### src/rtl/vga_timing_pkg.sv
// Shared 640x480@60 timing constants, counter width and receiver FSM
// state encoding for the VGA sync receiver and its helpers.
package vga_timing_pkg;

   // Width of the regenerated column/row counters.
   localparam int CNT_W = 10;

   // Horizontal timing, in pixel clocks.
   localparam int VGA_TOTAL_COLS    = 800;
   localparam int VGA_ACTIVE_COLS   = 640;
   localparam int VGA_H_FRONT_PORCH = 16;
   localparam int VGA_H_SYNC_WIDTH  = 96;
   localparam int VGA_H_BACK_PORCH  = 48;

   // Vertical timing, in lines.
   localparam int VGA_TOTAL_ROWS    = 525;
   localparam int VGA_ACTIVE_ROWS   = 480;
   localparam int VGA_V_FRONT_PORCH = 10;
   localparam int VGA_V_SYNC_WIDTH  = 2;
   localparam int VGA_V_BACK_PORCH  = 33;

   // Lock acquisition and loss thresholds.
   localparam int VGA_LOCK_LINES    = 4;
   localparam int VGA_MAX_ERRORS    = 3;

   // Receiver lock state machine.
   typedef enum logic [1:0] {
      UNLOCKED = 2'd0,
      H_TRAIN  = 2'd1,
      V_WAIT   = 2'd2,
      LOCKED   = 2'd3
   } rx_state_t;

endpackage

### src/rtl/sync_edge_detector.sv
// Turns one raw sync input into a single-cycle pulse on its assertion.
// Optional two-flop input synchronizer under SYNC_INPUT_SYNCHRONIZER_EN
// (adds 2 cycles, for sync sources asynchronous to clock); polarity is
// normalised to active-high before the registered rising-edge detect.
module sync_edge_detector #(
   parameter bit ACTIVE_LOW = 1'b1
) (
   input  logic clock,
   input  logic reset_n,
   input  logic sync_in,
   output logic edge_pulse
);

   // Inactive level of the raw input, so reset never fakes an assertion.
   localparam logic IDLE_LEVEL = ACTIVE_LOW;

   logic sync_raw;
   logic sync_norm;
   logic sync_prev;

`ifdef SYNC_INPUT_SYNCHRONIZER_EN
   logic [1:0] sync_ff;

   // Two-flop synchronizer for an asynchronous sync source.
   always_ff @(posedge clock or negedge reset_n) begin
      if (!reset_n) begin
         sync_ff <= {2{IDLE_LEVEL}};
      end else begin
         sync_ff <= {sync_ff[0], sync_in};
      end
   end

   assign sync_raw = sync_ff[1];
`else
   assign sync_raw = sync_in;
`endif

   assign sync_norm = ACTIVE_LOW ? ~sync_raw : sync_raw;

   // Registered 0->1 detect of the normalised sync.
   // NOTE: sequential state uses non-blocking assignments so every flop
   // samples the pre-edge value of the others, independent of statement order.
   always_ff @(posedge clock or negedge reset_n) begin
      if (!reset_n) begin
         sync_prev  <= 1'b0;
         edge_pulse <= 1'b0;
      end else begin
         sync_prev  <= sync_norm;
         edge_pulse <= sync_norm & ~sync_prev;
      end
   end

endmodule

### src/rtl/vga_sync_receiver.sv
// Sink-side VGA timing receiver: locks onto an Hsync/Vsync pair, regenerates
// column/row counters and active video, and flags/counts bad lines.
// Build option: SYNC_INPUT_SYNCHRONIZER_EN adds a two-flop synchronizer on
// each sync input (counters then lag raw sync by 2 extra cycles).
module vga_sync_receiver
   import vga_timing_pkg::*;
#(
   parameter int TOTAL_COLS      = VGA_TOTAL_COLS,
   parameter int TOTAL_ROWS      = VGA_TOTAL_ROWS,
   parameter int ACTIVE_COLS     = VGA_ACTIVE_COLS,
   parameter int ACTIVE_ROWS     = VGA_ACTIVE_ROWS,
   parameter int H_FRONT_PORCH   = VGA_H_FRONT_PORCH,
   parameter int V_FRONT_PORCH   = VGA_V_FRONT_PORCH,
   parameter int LOCK_LINES      = VGA_LOCK_LINES,
   parameter int MAX_ERRORS      = VGA_MAX_ERRORS,
   parameter bit SYNC_ACTIVE_LOW = 1'b1
) (
   input  logic             clock,
   input  logic             reset_n,
   input  logic             in_Hsync,
   input  logic             in_Vsync,
   output logic [CNT_W-1:0] column_count,
   output logic [CNT_W-1:0] row_count,
   output logic             active_video,
   output logic             frame_start,
   output logic             locked,
   output logic             sync_error,
   output logic [7:0]       error_count
);

   localparam int LEN_W  = $clog2(TOTAL_COLS + 2);
   localparam int GOOD_W = $clog2(LOCK_LINES + 1);
   localparam int ERRS_W = $clog2(MAX_ERRORS + 1);

   localparam logic [CNT_W-1:0]  COL_LAST    = CNT_W'(TOTAL_COLS - 1);
   localparam logic [CNT_W-1:0]  ROW_LAST    = CNT_W'(TOTAL_ROWS - 1);
   localparam logic [CNT_W-1:0]  COL_LOAD    = CNT_W'(ACTIVE_COLS + H_FRONT_PORCH);
   localparam logic [CNT_W-1:0]  ROW_LOAD    = CNT_W'(ACTIVE_ROWS + V_FRONT_PORCH);
   localparam logic [CNT_W-1:0]  ROW_PRE_VS  = CNT_W'(ACTIVE_ROWS + V_FRONT_PORCH - 1);
   localparam logic [CNT_W-1:0]  COL_ACTIVE  = CNT_W'(ACTIVE_COLS);
   localparam logic [CNT_W-1:0]  ROW_ACTIVE  = CNT_W'(ACTIVE_ROWS);
   localparam logic [LEN_W-1:0]  LEN_ONE     = LEN_W'(1);
   localparam logic [LEN_W-1:0]  LEN_GOOD    = LEN_W'(TOTAL_COLS);
   localparam logic [LEN_W-1:0]  LEN_TIMEOUT = LEN_W'(TOTAL_COLS + 1);
   localparam logic [GOOD_W-1:0] GOOD_TARGET = GOOD_W'(LOCK_LINES);
   localparam logic [ERRS_W-1:0] ERRS_LIMIT  = ERRS_W'(MAX_ERRORS);

   logic              h_edge;
   logic              v_edge;
   logic [CNT_W-1:0]  col_next;
   logic [CNT_W-1:0]  row_next;
   logic [LEN_W-1:0]  line_len;
   logic [LEN_W-1:0]  line_len_next;
   logic              line_timeout;
   logic              line_good;
   logic              line_bad;
   logic              vs_misplaced;
   rx_state_t         state;
   rx_state_t         state_next;
   logic [GOOD_W-1:0] good_cnt;
   logic [GOOD_W-1:0] good_next;
   logic [GOOD_W-1:0] good_inc;
   logic [ERRS_W-1:0] errs;
   logic [ERRS_W-1:0] errs_next;
   logic [ERRS_W-1:0] errs_inc;
   logic              err_pulse;
   logic              lock_next;

   sync_edge_detector #(
      .ACTIVE_LOW (SYNC_ACTIVE_LOW)
   ) u_hsync_edge (
      .clock      (clock),
      .reset_n    (reset_n),
      .sync_in    (in_Hsync),
      .edge_pulse (h_edge)
   );

   sync_edge_detector #(
      .ACTIVE_LOW (SYNC_ACTIVE_LOW)
   ) u_vsync_edge (
      .clock      (clock),
      .reset_n    (reset_n),
      .sync_in    (in_Vsync),
      .edge_pulse (v_edge)
   );

   // Line qualification: the edge cycle is cycle 1 of the next line, so a
   // correct line shows exactly TOTAL_COLS here; a missing Hsync is declared
   // one cycle later and restarts the measurement as if an edge had arrived.
   assign line_timeout  = !h_edge && (line_len == LEN_TIMEOUT);
   assign line_good     = h_edge && (line_len == LEN_GOOD);
   assign vs_misplaced  = v_edge && (state == LOCKED) && (row_count != ROW_PRE_VS);
   assign line_bad      = (h_edge && (line_len != LEN_GOOD)) || line_timeout || vs_misplaced;
   assign line_len_next = (h_edge || line_timeout) ? LEN_ONE : line_len + 1'b1;
   assign good_inc      = good_cnt + 1'b1;
   assign errs_inc      = errs + 1'b1;

   // Next column/row: sync edges load the porch-end positions, else free-run.
   // NOTE: every always_comb output gets a default first, so no path can
   // leave it unassigned and infer a latch.
   always_comb begin
      col_next = column_count;
      row_next = row_count;
      if (h_edge) begin
         col_next = COL_LOAD;
      end else if (column_count == COL_LAST) begin
         col_next = '0;
         row_next = (row_count == ROW_LAST) ? '0 : row_count + 1'b1;
      end else begin
         col_next = column_count + 1'b1;
      end
      if (v_edge) begin
         row_next = ROW_LOAD;
      end
   end

   // Lock FSM next state: train on good lines, wait for Vsync, track errors.
   always_comb begin
      state_next = state;
      good_next  = good_cnt;
      errs_next  = errs;
      err_pulse  = 1'b0;
      case (state)
         UNLOCKED: begin
            if (h_edge) begin
               state_next = H_TRAIN;
               good_next  = '0;
               errs_next  = '0;
            end
         end
         H_TRAIN: begin
            if (line_bad) begin
               good_next = '0;
            end else if (line_good) begin
               good_next = good_inc;
               if (good_inc == GOOD_TARGET) begin
                  state_next = V_WAIT;
               end
            end
         end
         V_WAIT: begin
            if (line_bad) begin
               state_next = H_TRAIN;
               good_next  = '0;
            end else if (v_edge) begin
               state_next = LOCKED;
               errs_next  = '0;
            end
         end
         LOCKED: begin
            if (line_bad) begin
               err_pulse = 1'b1;
               errs_next = errs_inc;
               if (errs_inc == ERRS_LIMIT) begin
                  state_next = UNLOCKED;
                  errs_next  = '0;
               end
            end else if (line_good) begin
               errs_next = '0;
            end
         end
         default: begin
            state_next = UNLOCKED;
         end
      endcase
   end

   assign lock_next = (state_next == LOCKED);
   assign locked    = (state == LOCKED);

   // FSM state and training/error counters.
   always_ff @(posedge clock or negedge reset_n) begin
      if (!reset_n) begin
         state    <= UNLOCKED;
         good_cnt <= '0;
         errs     <= '0;
      end else begin
         state    <= state_next;
         good_cnt <= good_next;
         errs     <= errs_next;
      end
   end

   // Counters and registered outputs, qualifiers aligned with the counters.
   always_ff @(posedge clock or negedge reset_n) begin
      if (!reset_n) begin
         column_count <= '0;
         row_count    <= '0;
         line_len     <= '0;
         active_video <= 1'b0;
         frame_start  <= 1'b0;
         sync_error   <= 1'b0;
         error_count  <= '0;
      end else begin
         column_count <= col_next;
         row_count    <= row_next;
         line_len     <= line_len_next;
         active_video <= lock_next && (col_next < COL_ACTIVE) && (row_next < ROW_ACTIVE);
         frame_start  <= lock_next && (col_next == '0) && (row_next == '0);
         sync_error   <= err_pulse;
         if (err_pulse && (error_count != 8'hFF)) begin
            error_count <= error_count + 8'd1;
         end
      end
   end

endmodule

### config.mk
export PLATFORM = asap7
export DESIGN_NAME = vga_sync_receiver
export DESIGN_NICKNAME = d
export VERILOG_FILES = /design/src/rtl/vga_timing_pkg.sv /design/src/rtl/sync_edge_detector.sv /design/src/rtl/vga_sync_receiver.sv
export SDC_FILE = /design/constraint.sdc
export NUM_CORES = 1
export LEC_CHECK = 0
export ABC_AREA = 1
export BUFFER_PORTS_ARGS = -buffer_cell BUFx3_ASAP7_75t_R
export CORE_MARGIN = 1
export CORE_UTILIZATION = 40
export CORNER = BC
export DETAILED_ROUTE_END_ITERATION = 10
export SLEW_MARGIN = 20
export SYNTH_ARGS = -nofsm -noshare
export SYNTH_HDL_FRONTEND = slang
export SYNTH_SLANG_ARGS = --single-unit
### constraint.sdc
# times in ps, capacitances in fF
create_clock -name clock -period 410 [get_ports clock]
set_input_delay 61.5 -clock clock [delete_from_list [all_inputs] [get_ports clock]]
set_output_delay 61.5 -clock clock [all_outputs]
set_load 1 [all_outputs]
== Word level (Yosys, flattened, before mapping) ==
Cells that the tools add are included.
Word-level totals
  input port bits: 4
  output and inout port bits: 32
  word-level logic and storage cells: 98
  bits in registers: 52
Cells by class
  $lt $le $gt $ge: 2
  equality and inequality tests: 19
  mux-type cells: 30
  add/sub/neg operators: 6
  reductions and logical operators: 21
  bitwise logic cells: 6
Operators by type and width (count)
  $mux 10: 7
  $eq 10x10->1 const B: 4
  $add 10x1->10 const B: 3
  $mux 2: 14
  $logic_not 10->1: 2
  $mux 3: 4
  $logic_and 1x1->1: 10
  $lt 10x10->1 const B: 1
  $lt 10x9->1 const B: 1
  $ne 10x10->1 const B: 1
  $ne 10x9->1 const B: 1
  $pmux 3 s3: 1
  $add 8x1->8 const B: 1
  $eq 2x2->1 const B: 4
  $ne 8x8->1 const B: 1
  $pmux 2 s4: 1
  $pmux 2 s3: 1
  $reduce_bool 3->1: 2
  $reduce_and 5->1: 1
  $ne 2x1->1 const B: 2
  $ne 2x2->1 const B: 2
  $not 1->1: 4
  $reduce_and 4->1: 1
  $add 3x1->3 const B: 1
  other kinds (10): 14

== Depth between registers and ports, before layout ==
Gate-level depths: netlist (run 1).
  depth after elaboration: 9
  depth in mapped cells: 12
  depth with buffers taken out: 12

== Cells and area by module ==
A second synthesis (run 1) with hierarchy kept.
Second synthesis, totals
  cells, all modules: 382
  area, all modules: 49.791 µm²
Modules (own cells, without submodules)
  vga_sync_receiver: instances 1, cells an instance 368, area each 47.575 µm², sequential area each 18.196 µm²
  sync_edge_detector: instances 2, cells an instance 7, area each 1.108 µm², sequential area each 0.758 µm²

== Worst setup path after synthesis (run 1) ==
Ideal clock, no wire load.
  path kind: reg-to-reg
  start: reg column_count[0]
  end: reg frame_start
  library setup time: 14.8 ps
  arrival time: 212.9 ps
  period minus slack after synthesis: 227.7 ps
  slack: 182.3 ps
  cell stages (with the launch flop): 11
  path buffers: 0
  required time: 395.2 ps
  path through: DFFASRHQNx1 -> NOR3x2 -> NAND3x1 -> NOR2x1 -> NAND2x1 -> NOR2x1 -> NAND2x1 -> AOI21x1 -> NOR2x1 -> NAND3x1 -> NOR2x1
On the way
  cells in the longest elaborated chain, start to end: 6
  elaborated cells on any way between the ends: 11
  those cells by class: add/sub: 1; eq/ne: 1; mux: 5; reduce/logical: 4
Ends and longest elaborated chain
  start, declared: line vga_sync_receiver.sv:22  | output logic [CNT_W-1:0] column_count,
  start signal, assigned: line vga_sync_receiver.sv:195  | column_count <= col_next;
  $add 10x1->10 / $eq 10x10->1 (equally long branches): line vga_sync_receiver.sv:110, vga_sync_receiver.sv:106
  $mux 10: line vga_sync_receiver.sv:106  | end else if (column_count == COL_LAST) begin
  $mux 10: line vga_sync_receiver.sv:104  | if (h_edge) begin
  $logic_not 10->1 / $mux 10 (equally long branches): line vga_sync_receiver.sv:199, vga_sync_receiver.sv:112
  $logic_and 1x1->1 / $logic_not 10->1 (equally long branches): line vga_sync_receiver.sv:199  | frame_start <= lock_next && (col_next == '0) && (row_next == '0);
  $logic_and 1x1->1 *: line vga_sync_receiver.sv:199
  end signal, assigned: line vga_sync_receiver.sv:199
  end, declared: line vga_sync_receiver.sv:25  | output logic frame_start,
Mark *: on every way between the ends. The rest lies on a longest branch, timed or not.
A chain may end at the register's enable or synchronous reset.

== Final worst setup path (run 1) ==
  start: reg u_hsync_edge.edge_pulse
  end: reg frame_start
On the way
  cells in the longest elaborated chain, start to end: 9
  elaborated cells on any way between the ends: 20
  those cells by class: eq/ne: 1; mux: 9; reduce/logical: 10
Ends and longest elaborated chain
  start, declared: line sync_edge_detector.sv:11  | output logic edge_pulse
  start signal, assigned: line sync_edge_detector.sv:49  | edge_pulse <= sync_norm & ~sync_prev;
  $logic_not 1->1: line vga_sync_receiver.sv:90  | assign line_timeout = !h_edge && (line_len == LEN_TIMEOUT);
  $logic_and 1x1->1: line vga_sync_receiver.sv:90
  $logic_or 1x1->1 (2 in series): line vga_sync_receiver.sv:93  | assign line_bad = (h_edge && (line_len != LEN_GOOD)) || line_timeout || vs_misplaced;
  $mux 2, on equally long branches: line vga_sync_receiver.sv:151, vga_sync_receiver.sv:132, vga_sync_receiver.sv:142
  $pmux 2 s4: line vga_sync_receiver.sv:123  | case (state)
  $eq 2x2->1: line vga_sync_receiver.sv:168  | assign lock_next = (state_next == LOCKED);
  $logic_and 1x1->1: line vga_sync_receiver.sv:199
  $logic_and 1x1->1 *: line vga_sync_receiver.sv:199
Marks and branches as above.

==> impl_results.md, run 1 <==
- Startpoint Class: flip-flop
- Leakage: 29.2 nW
- Adder and majority gate portion of the synthesized area: 0
- DRT Pass-1 Iters: 2
- Yosys Warn Count: 1
- Die Ht: 13.0 microns
- Switch share: 0.384
- Post-synthesis xor/xnor area fraction: 0.0136
- DRC Markers: 0
- Largest net degree at the start of global routing: 53
- Post-Syn Area: 48.1 sq um
- PortBufs: 35
- Clk sinks: 52
- Compound-Gate Fraction of Synth Area: 0.135
- Setup slack, reg-to-reg: 128 ps
- GPL Wtd Cong: 0.501
- Root Driver: BUFx4
- GR Util All Layers: 0.0630
- Maximum clock insertion buffer count: 2
- Power share of the combinational group: 0.268
- WL/cell: 1.49 microns
- Grt total ovfl: 0
- Share of layout cells above drive strength 1: 0.198
- Post-synth top area cell: DFFASRHQNx1
- Worst Path Required: 442 ps
- GRT Max-Usage Layer: M2
- Largest family of logic cells by synthesized area: simple AND/OR/NAND/NOR gates
- Internal power: 0.242 mW
- NumNets Final: 468
- Cell Pwr Density: 7000 mW/mm^2
- Mean Syn Cell Area: 0.128 sq um
- Simple-Gate Fraction of Synth Area: 0.354
- Post-CTS Setup Repair Bufs: 0
- Tcrit/Tclk final: 0.688
- CP Max Fanout: 13
- Final core occ: 0.477
- Routed Antenna Nets: 0
- Sw Pwr: 0.151 mW
- Via Count: 3092
- Core Region: 118 sq um
- Reg-to-Reg Start: u_hsync_edge.edge_pulse$_DFF_PN0_
- Share of the synthesized area in the top cell type: 0.410
- Data arrival, critical path: 315 ps
- M4 Usage GRT: 0.0179
- Number of max-cap violations: 0
- RSZ-0062 raised after global routing: no
- Worst IR drop on VDD: 2.55 mV
- Vias in the first global route: 3007
- Dpl ws: 131 ps
- Sequential element share of the synthesized area: 0.410
- Skew final: 4.09 ps
- Syn-to-layout area delta: 16.8%
- Setup_tns: 0 ps
- Min-Delay Startpoint: in_Vsync
- Top cells by area, synth: DFFASRHQNx1 41%, NAND2x1 10%, NOR2x1 9.5%
- Final critical-path required period: 282 ps
- Post-Route WL: 813 microns
- Multi-input logic area: 24.2 sq um
- Hold-fix buffers, CTS: 0
- First-pass GRT wire length: 1.39 mm
- Vias per inst: 5.67
- Tot Pwr: 0.394 mW
- Slew margin rel.: 0.627
- Hold Slack: 16.2 ps
- WHS Endpoint: u_vsync_edge.sync_prev$_DFF_PN0_
- Worst Hold Class: input port to flip-flop
- Achievable frequency: 3540 MHz
- FF+latch count, synth: 52
- WHS Path Cells: 2
- M2 Use GR: 0.142
- H-tree depth: 2
- Final setup fails: 0
- Cell variety after synth: 29
- Antenna cells: 0
- Worst-Skew Late Latency: 46 ps
- Slew Limit Fails: 0
- M3 Use GR: 0.131
- Final setup margin: 128 ps
- CTS buffer count: 5
- Hpwl dp: 648 microns
- DRT iter0 DRCs: 98
- Starting Density: 0.409
- CTS tree: built
- Clk pin slew, worst setup/hold paths: 24 ps
- Critical path endpoint category: flip-flop
- Storage cell area: 19.7 sq um
- Die area: 168 sq um
- Worst Setup Path Type: flip-flop to flip-flop
- R2R Path End: frame_start$_DFF_PN0_
- DIE WIDTH: 13.0 microns
- Clock power share: 0.298
- R2R cell count: 8
- IO Count: 36
- Final hold violations: 0
- Synth Instances: 376
- Post_cts resized: 0
- Register share of total power: 0.434
- Slew @ Worst Pin: 119 ps
- Filler instances: 662
- Outcome: finished clean
- Cell row count: 40
cell type report:
cell class	count	share of cell area
multi-input cells	236	0.430
flip-flops and latches	52	0.351
clock buffers	6	0.0132
tie cells	52	0.0404
repair buffers	35	0.0544
well taps	80	0.0415
clock inverters	2	0.00363
inverters	82	0.0666
per-stage QoR:
step	std cells	cell area, sq um
final	545	56.2
after detailed placement	537	55.3
after CTS	545	56.2
after floorplan	427	50.4
after global routing	545	56.2
after global placement	537	55.3
layer usage:
metal	routed length [microns]	vias to the layer above
M1	-	1261
M7	0	-
M4	51	22
M3	408	116
M5	23	0
M2	329	1693
M6	0	0
cells in the final DEF, fill, tap and decap left out, drive strengths merged:
cell	instances
NAND3	10
AND4	2
OR2	3
OR4	4
AOI21	14
AND2	17
DFFASRHQN	52
AND3	13
TIEHI	52
OAI21	22
XOR2	4
BUF	41
NOR2	56
OA21	7
INV	84
AO21	18
NOR3	6
NAND2	59
OR3	1
cell families after synthesis:
family | after synthesis
compound gates | 61
xor+xnor | 4
buf+inv | 87
flops | 52
other cells | 1
simple gates | 171
power by group through the flow:
stage                     combinational (mW)  sequential, mW  clock [mW]
after CTS                              0.107           0.171       0.119
after global routing                   0.112           0.173       0.125
final                                  0.106           0.171       0.117
after floorplan                       0.0900           0.172           0
after global placement                 0.106           0.175           0
after detailed placement               0.106           0.175           0
state kept, by name, summed over array words and instances (netlist names):
name	cells
state	2
frame_start	1
error_count	8
u_vsync_edge.edge_pulse	1
column_count	10
u_vsync_edge.sync_prev	1
errs	2
active_video	1
sync_error	1
good_cnt	3
u_hsync_edge.edge_pulse	1
u_hsync_edge.sync_prev	1
row_count	10
line_len	10
synth_stat cells:
cell type     n
TIEHIx1       1
NOR3x2        2
INVx3         1
AND4x1        2
INVx1        72
NOR3x1        4
NAND3x1       9
AND2x2       16
XOR2x1        1
AND3x1       13
BUFx2         2
OR2x2         3
INVx2         9
AOI21x1      14
AO21x1       18
NAND3x2       1
NOR2x1       52
OA21x2        7
OR3x1         1
XOR2x2        3
OR4x1         4
BUFx3         2
BUFx6f        1
DFFASRHQNx1  52
NAND2x1      57
AND2x4        1
NAND2x2       2
OAI21x1      22
NOR2x2        4
worst max-delay path by stage:
stage | start | to | cells past startpoint
after floorplan | column_count[0]$_DFF_PN0_ | frame_start$_DFF_PN0_ | 10
after global placement | u_hsync_edge.edge_pulse$_DFF_PN0_ | frame_start$_DFF_PN0_ | 8
after detailed placement | u_hsync_edge.edge_pulse$_DFF_PN0_ | frame_start$_DFF_PN0_ | 8
after CTS | u_hsync_edge.edge_pulse$_DFF_PN0_ | frame_start$_DFF_PN0_ | 8
after global routing | u_hsync_edge.edge_pulse$_DFF_PN0_ | frame_start$_DFF_PN0_ | 8
final | u_hsync_edge.edge_pulse$_DFF_PN0_ | frame_start$_DFF_PN0_ | 8
worst max-delay path: stages, from the launching register on:
cell         delay (ps)
DFFASRHQNx1          80
INVx1                72
NOR3x2               39
AND2x2               26
NOR3x1               11
NAND2x1              10
NOR3x1               11
NAND2x1               8
NOR2x1                7
Note: power is estimated with default switching activity, not from simulation.
==> run 2, diff against run 1 <==
==> constraint.sdc (replaced) <==
# times in ps, capacitances in fF
create_clock -name clock -period 230 [get_ports clock]
set_input_delay 34.5 -clock clock [delete_from_list [all_inputs] [get_ports clock]]
set_output_delay 34.5 -clock clock [all_outputs]
set_load 1 [all_outputs]
==> run 2 against run 1 <==
Compared with the run above: final cell count rose by 7.0%; register-to-register slack lost 120 ps; clock-buffer cell count unchanged; wire length increased by 8.0%; combinational power rose by 110%; fmax increased by 27%.
==> impl_results.md, run 2 (same netlist as run 1, synthesis figures left out) <==
- Final hold violations: 0 (unchanged)
- Startpoint Class: flip-flop
- Grt total ovfl: 0 (unchanged)
- Final core occ: 0.508 (+0.0307)
- Cell Pwr Density: 12100 mW/mm^2 (+72%)
- Root Driver: BUFx4
- M3 WL: 460 microns (+13%)
- H-tree depth: 2 (unchanged)
- Slew margin rel.: 0.602 (-0.0250)
- Achievable frequency: 4500 MHz (+27%)
- Wl on M2: 342 microns (+4.0%)
- Reg-to-Reg Start: row_count[0]$_DFF_PN0_
- DRT iter0 DRCs: 43 (-56%)
- Vias per inst: 5.67 (-0.11%)
- DRC Markers: 0 (unchanged)
- M4 wire len: 56 microns (+9.8%)
- Antenna cells: 0 (unchanged)
- CP Max Fanout: 3 (-10)
- Worst Hold Class: input port to flip-flop
- Tcrit/Tclk final: 0.966 (+0.278)
- First-pass GRT wire length: 1.46 mm (+5.1%)
- Worst Setup SP: row_count[0]$_DFF_PN0_
- Final setup margin: 7.73 ps (-120 ps)
- Most frequent cells in the layout: 72 x INVx1, 70 x BUFx3, 54 x NAND2x1
- Syn-to-layout area delta: 24.4%
- Vias in the first global route: 3164 (+5.2%)
- Filler instances: 665 (+0.45%)
- Die area: 168 sq um (unchanged)
- Worst Path Required: 271 ps (-172 ps)
- Clk pin slew, worst setup/hold paths: 24 ps (about the same)
- Leakage: 33.6 nW (+15%)
- Worst-Skew Late Latency: 45 ps (about the same)
- Setup_tns: 0 ps (unchanged)
- IO Count: 36 (unchanged)
- Die Ht: 13.0 microns (unchanged)
- Routed Antenna Nets: 0 (unchanged)
- Outcome: finished clean
- Core Region: 118 sq um (unchanged)
- Final critical-path required period: 222 ps (-59.9 ps)
- Clk sinks: 52 (unchanged)
- GR Util All Layers: 0.0665 (+0.00352)
- DRT Pass-1 Iters: 2 (unchanged)
- Slew Limit Fails: 0 (unchanged)
- DIE WIDTH: 13.0 microns (unchanged)
- Largest net degree at the start of global routing: 53 (unchanged)
- Setup slack, reg-to-reg: 8 ps (-120 ps)
- RSZ-0062 raised after global routing: yes
- WL/cell: 1.51 microns (+0.96%)
- Final setup fails: 0 (unchanged)
- R2R cell count: 12 (+4)
- CTS buffer count: 5 (unchanged)
- R2R Path End: active_video$_DFF_PN0_
- Slew @ Worst Pin: 127 ps (+8.00 ps)
- Number of max-cap violations: 0 (unchanged)
- NumNets Final: 506 (+8.1%)
- Critical Path End: active_video$_DFF_PN0_
- PortBufs: 35 (unchanged)
- Starting Density: 0.409 (unchanged)
- Share of layout cells above drive strength 1: 0.266 (+0.0686)
- Maximum clock insertion buffer count: 2 (unchanged)
- Worst Setup Path Type: flip-flop to flip-flop
- Hold Slack: 1.23 ps (-15.0 ps)
- Commonest non-fill, non-tap cell in the layout: INVx1
- Hpwl dp: 699 microns (+7.9%)
- Dpl ws: 6.90 ps (-124 ps)
- Critical path endpoint category: flip-flop
- Worst IR drop on VDD: 4.80 mV (+88%)
- Data arrival, critical path: 263 ps (-52 ps)
- Via Count: 3304 (+6.9%)
- Cell row count: 40 (unchanged)
- Skew final: 3.46 ps (-0.631 ps)
- Largest registers: column_count x10, line_len x10, row_count x10
- CTS tree: built
- GPL Wtd Cong: 0.506 (+0.86%)
- Post-Route WL: 878 microns (+8.0%)
## run 2: cell types whose count changed in the layout (fill, tap and decap cells not counted), sizes merged
cell / previous run / this run
BUF: 41 / 79
## run 2: repair_timing
item	CTS	global route
hold endpoints to repair	2	0
setup buffers	0	11
resized for setup	0	4
endpoints found under the setup margin	0	10
hold buffers	2	0
## run 2: how the worst min path moves through the flow
stage | from | slack (ps) | endpoint | cells after the start
after floorplan | reset_n | 18 | active_video$_DFF_PN0_ | 0
after global placement | errs[1]$_DFFE_PN0P_ | 38 | errs[1]$_DFFE_PN0P_ | 1
after detailed placement | errs[1]$_DFFE_PN0P_ | 38 | errs[1]$_DFFE_PN0P_ | 1
after CTS | in_Vsync | 2 | u_vsync_edge.sync_prev$_DFF_PN0_ | 3
after global routing | in_Vsync | 1 | u_vsync_edge.sync_prev$_DFF_PN0_ | 3
final | in_Vsync | 1 | u_vsync_edge.sync_prev$_DFF_PN0_ | 3
## run 2: critical path, cell delays in order, from the launching register on
cell,delay (ps)
DFFASRHQNx1,52
BUFx3,21
BUFx3,13
NAND2x1,10
NOR2x1,12
NAND3x1,20
INVx1,11
AOI21x1,13
INVx1,11
AOI21x1,14
AOI21x1,14
NAND2x1,14
NOR2x1,10
## run 2: metal layers
| layer | track usage | share of wire |
|---|---|---|
| M7 | 0 | 0 |
| M4 | 0.0179 | 0.064 |
| M6 | 0 | 0 |
| M2 | 0.147 | 0.39 |
| M3 | 0.144 | 0.52 |
| M5 | 0.0143 | 0.021 |
## run 2: stage by stage
| step | std cells | cell area, sq um | power, mW |
|---|---|---|---|
| detailed placement | 562 | 57.5 | 0.517 |
| floorplan | 427 | 50.4 | 0.467 |
| global placement | 562 | 57.5 | 0.516 |
| global route | 583 | 59.9 | 0.750 |
| finish | 583 | 59.9 | 0.721 |
| CTS | 572 | 58.6 | 0.719 |
## run 2: final cells by class
cell class	instances	area (sq um)	share of cell area
Clock buffer	6	0.744	0.0124
Tie cell	52	2.27	0.0380
Clock inverter	2	0.160	0.00268
Multi-Input combinational cell	236	24.5	0.409
Sequential cell	52	19.7	0.329
Inverter	82	3.75	0.0626
Tap cell	80	2.33	0.0390
Timing Repair Buffer	73	6.42	0.107
## run 2: power by group
group          internal [mW]  switching [mW]  total [mW]
clock network         0.0872           0.116       0.203
logic                 0.0960           0.127       0.223
registers              0.265          0.0301       0.295
total                  0.448           0.273       0.721
==> run 3, diff against run 2 <==
--- a/config.mk
+++ b/config.mk
@@ -7,11 +7,11 @@
 export LEC_CHECK = 0
 export ABC_AREA = 1
 export BUFFER_PORTS_ARGS = -buffer_cell BUFx3_ASAP7_75t_R
-export CORE_MARGIN = 1
+export CORE_MARGIN = 1.5
 export CORE_UTILIZATION = 40
 export CORNER = BC
 export DETAILED_ROUTE_END_ITERATION = 10
-export SLEW_MARGIN = 20
+export SLEW_MARGIN = 0
 export SYNTH_ARGS = -nofsm -noshare
 export SYNTH_HDL_FRONTEND = slang
 export SYNTH_SLANG_ARGS = --single-unit
==> run 3 against run 2 <==
Compared with the run above: the flow now finishes with violations (negative hold slack); first-iteration DRC count is 23% higher; global-route usage decreased by 1.0 points; combinational power is 2% lower; critical endpoint is now error_count[1]$_DFFE_PN0P_; highest routed layer unchanged.
==> impl_results.md, run 3 (same netlist as run 1, synthesis figures left out) <==
- Cell row count: 40 (unchanged)
- Startpoint Class: flip-flop
- Via Count: 3308 (+0.12%)
- Worst Hold Class: input port to asynchronous set/reset pin
- Final setup margin: 5.88 ps (-1.85 ps)
- Slew @ Worst Pin: 134 ps (+7.19 ps)
- Vias in the first global route: 3184 (+0.63%)
- Leakage: 33.3 nW (-1.1%)
- Largest registers: column_count x10, line_len x10, row_count x10
- Root Driver: BUFx4
- Worst IR drop on VDD: 4.43 mV (-7.7%)
- Skew final: 3.11 ps (-0.355 ps)
- Reg-to-Reg Start: row_count[0]$_DFF_PN0_
- Final core occ: 0.506 (-0.00173)
- Setup slack, reg-to-reg: 6 ps (-2 ps)
- CTS tree: built
- Commonest non-fill, non-tap cell in the layout: INVx1
- Achievable frequency: 4460 MHz (-0.83%)
- Share of layout cells above drive strength 1: 0.262 (-0.00440)
- Slew Limit Fails: 0 (unchanged)
- Starting Density: 0.409 (unchanged)
- CP Max Fanout: 8 (+5)
- Worst Setup Path Type: flip-flop to flip-flop
- GR Util All Layers: 0.0566 (-0.00995)
- GPL Wtd Cong: 0.518 (+2.4%)
- Core Region: 118 sq um (unchanged)
- DRT iter0 DRCs: 53 (+23%)
- DIE WIDTH: 14.0 microns (+7.7%)
- Worst Path Required: 263 ps (-8 ps)
- Largest net degree at the start of global routing: 53 (unchanged)
- Number of max-cap violations: 0 (unchanged)
- NumNets Final: 503 (-0.59%)
- Maximum clock insertion buffer count: 2 (unchanged)
- CTS buffer count: 5 (unchanged)
- RSZ-0062 raised after global routing: yes
- Final critical-path required period: 224 ps (+1.85 ps)
- Most frequent cells in the layout: 72 x INVx1, 67 x BUFx3, 55 x NAND2x1, 52 x DFFASRHQNx1, 52 x TIEHIx1
- DRT Pass-1 Iters: 3 (+1)
- R2R cell count: 8 (-4)
- Final setup fails: 0 (unchanged)
- H-tree depth: 2 (unchanged)
- Grt total ovfl: 0 (unchanged)
- Hold Slack: -0.303 ps (-1.53 ps)
- Die area: 195 sq um (+16%)
- Tcrit/Tclk final: 0.974 (+0.00804)
- Antenna cells: 0 (unchanged)
- Clk sinks: 52 (unchanged)
- DRC Markers: 0 (unchanged)
- Worst-Skew Late Latency: 44 ps (about the same)
- Final hold violations: 1 (+1)
- Critical path endpoint category: flip-flop
- Vias per inst: 5.70 (+0.64%)
- Slew margin rel.: 0.580 (-0.0225)
- Cell Pwr Density: 12000 mW/mm^2 (-0.45%)
- Post-DP Area: 57.4 sq um (-0.15%)
- WL/cell: 1.52 microns (+0.75%)
- Syn-to-layout area delta: 23.9%
- Dpl ws: 4.59 ps (-2.31 ps)
- IO Count: 36 (unchanged)
- Violated checks: negative hold slack
- Outcome: complete, but fails checks
- First-pass GRT wire length: 1.47 mm (+0.82%)
- Fin area: 59.6 sq um (-0.34%)
- Data arrival, critical path: 257 ps (-6 ps)
- Placed insts: 561 (-0.18%)
- Routed Antenna Nets: 0 (unchanged)
- PortBufs: 35 (unchanged)
- Clk pin slew, worst setup/hold paths: 22 ps (about the same)
- Hpwl dp: 708 microns (+1.3%)
- Non-Filler Instances: 580 (-0.51%)
- Post-Route WL: 880 microns (+0.23%)
- R2R Path End: error_count[1]$_DFFE_PN0P_
- Die Ht: 14.0 microns (+7.7%)
run 3: changes by cell type in the layout (fill, tap and decap cells not counted), sizes merged:
cell  before  now
BUF       79   76
run 3: how the worst max path moves through the flow:
stage | startpoint | to | slack, ps
finish | row_count[0]$_DFF_PN0_ | error_count[1]$_DFFE_PN0P_ | 6
global route | line_len[8]$_DFF_PN0_ | error_count[1]$_DFFE_PN0P_ | -2
CTS | column_count[1]$_DFF_PN0_ | active_video$_DFF_PN0_ | 2
detailed placement | column_count[1]$_DFF_PN0_ | active_video$_DFF_PN0_ | 5
global placement | column_count[1]$_DFF_PN0_ | active_video$_DFF_PN0_ | 8
floorplan | column_count[0]$_DFF_PN0_ | frame_start$_DFF_PN0_ | 2
run 3: power by group:
group	switching, mW	total, mW	internal, mW
registers	0.0295	0.295	0.265
logic	0.126	0.219	0.0926
clock network	0.115	0.202	0.0871
run 3: layout make-up:
type / instances / area [sq um]
timing repair buffer: 70 / 6.15
clock inverter: 2 / 0.160
fill: 655 / 58.2
tie: 52 / 2.27
multi-input combinational: 236 / 24.5
clock buffer: 6 / 0.744
inverter: 82 / 3.75
tap: 80 / 2.33
sequential: 52 / 19.7
run 3: stage by stage:
step	setup TNS [ps]	hold slack (ps)	power, mW
2_1_floorplan	0	17.6	0.467
3_3_place_gp	0	37.7	0.516
3_5_place_dp	0	38.5	0.517
4_1_cts	0	1.93	0.719
5_1_grt	-14.1	0.957	0.744
6_report	0	-0.303	0.716
run 3: repair_timing:
action / 4_1_cts / 5_1_grt
gates cloned: 0 / 0
gates resized for setup: 0 / 5
pin swaps: 0 / 10
setup endpoints to repair: 1 / 10
setup buffers: 1 / 8
endpoints found under the hold margin: 2 / 0
hold buffers: 2 / 0
run 3: critical path, cell delays in order, from the launching register on:
cell and delay, ps:
DFFASRHQNx1 56, INVx2 10, AND4x1 25, AOI21x1 13, AOI21x1 26, NOR2x2 17
OA21x2 25, NAND2x2 18, AND2x2 17
run 3: per-layer routing:
layer,GRT usage,wire length (microns)
M2,0.125,362
M3,0.120,453
M4,0.0156,45
M5,0.0129,17
M6,0,0
M7,0,0
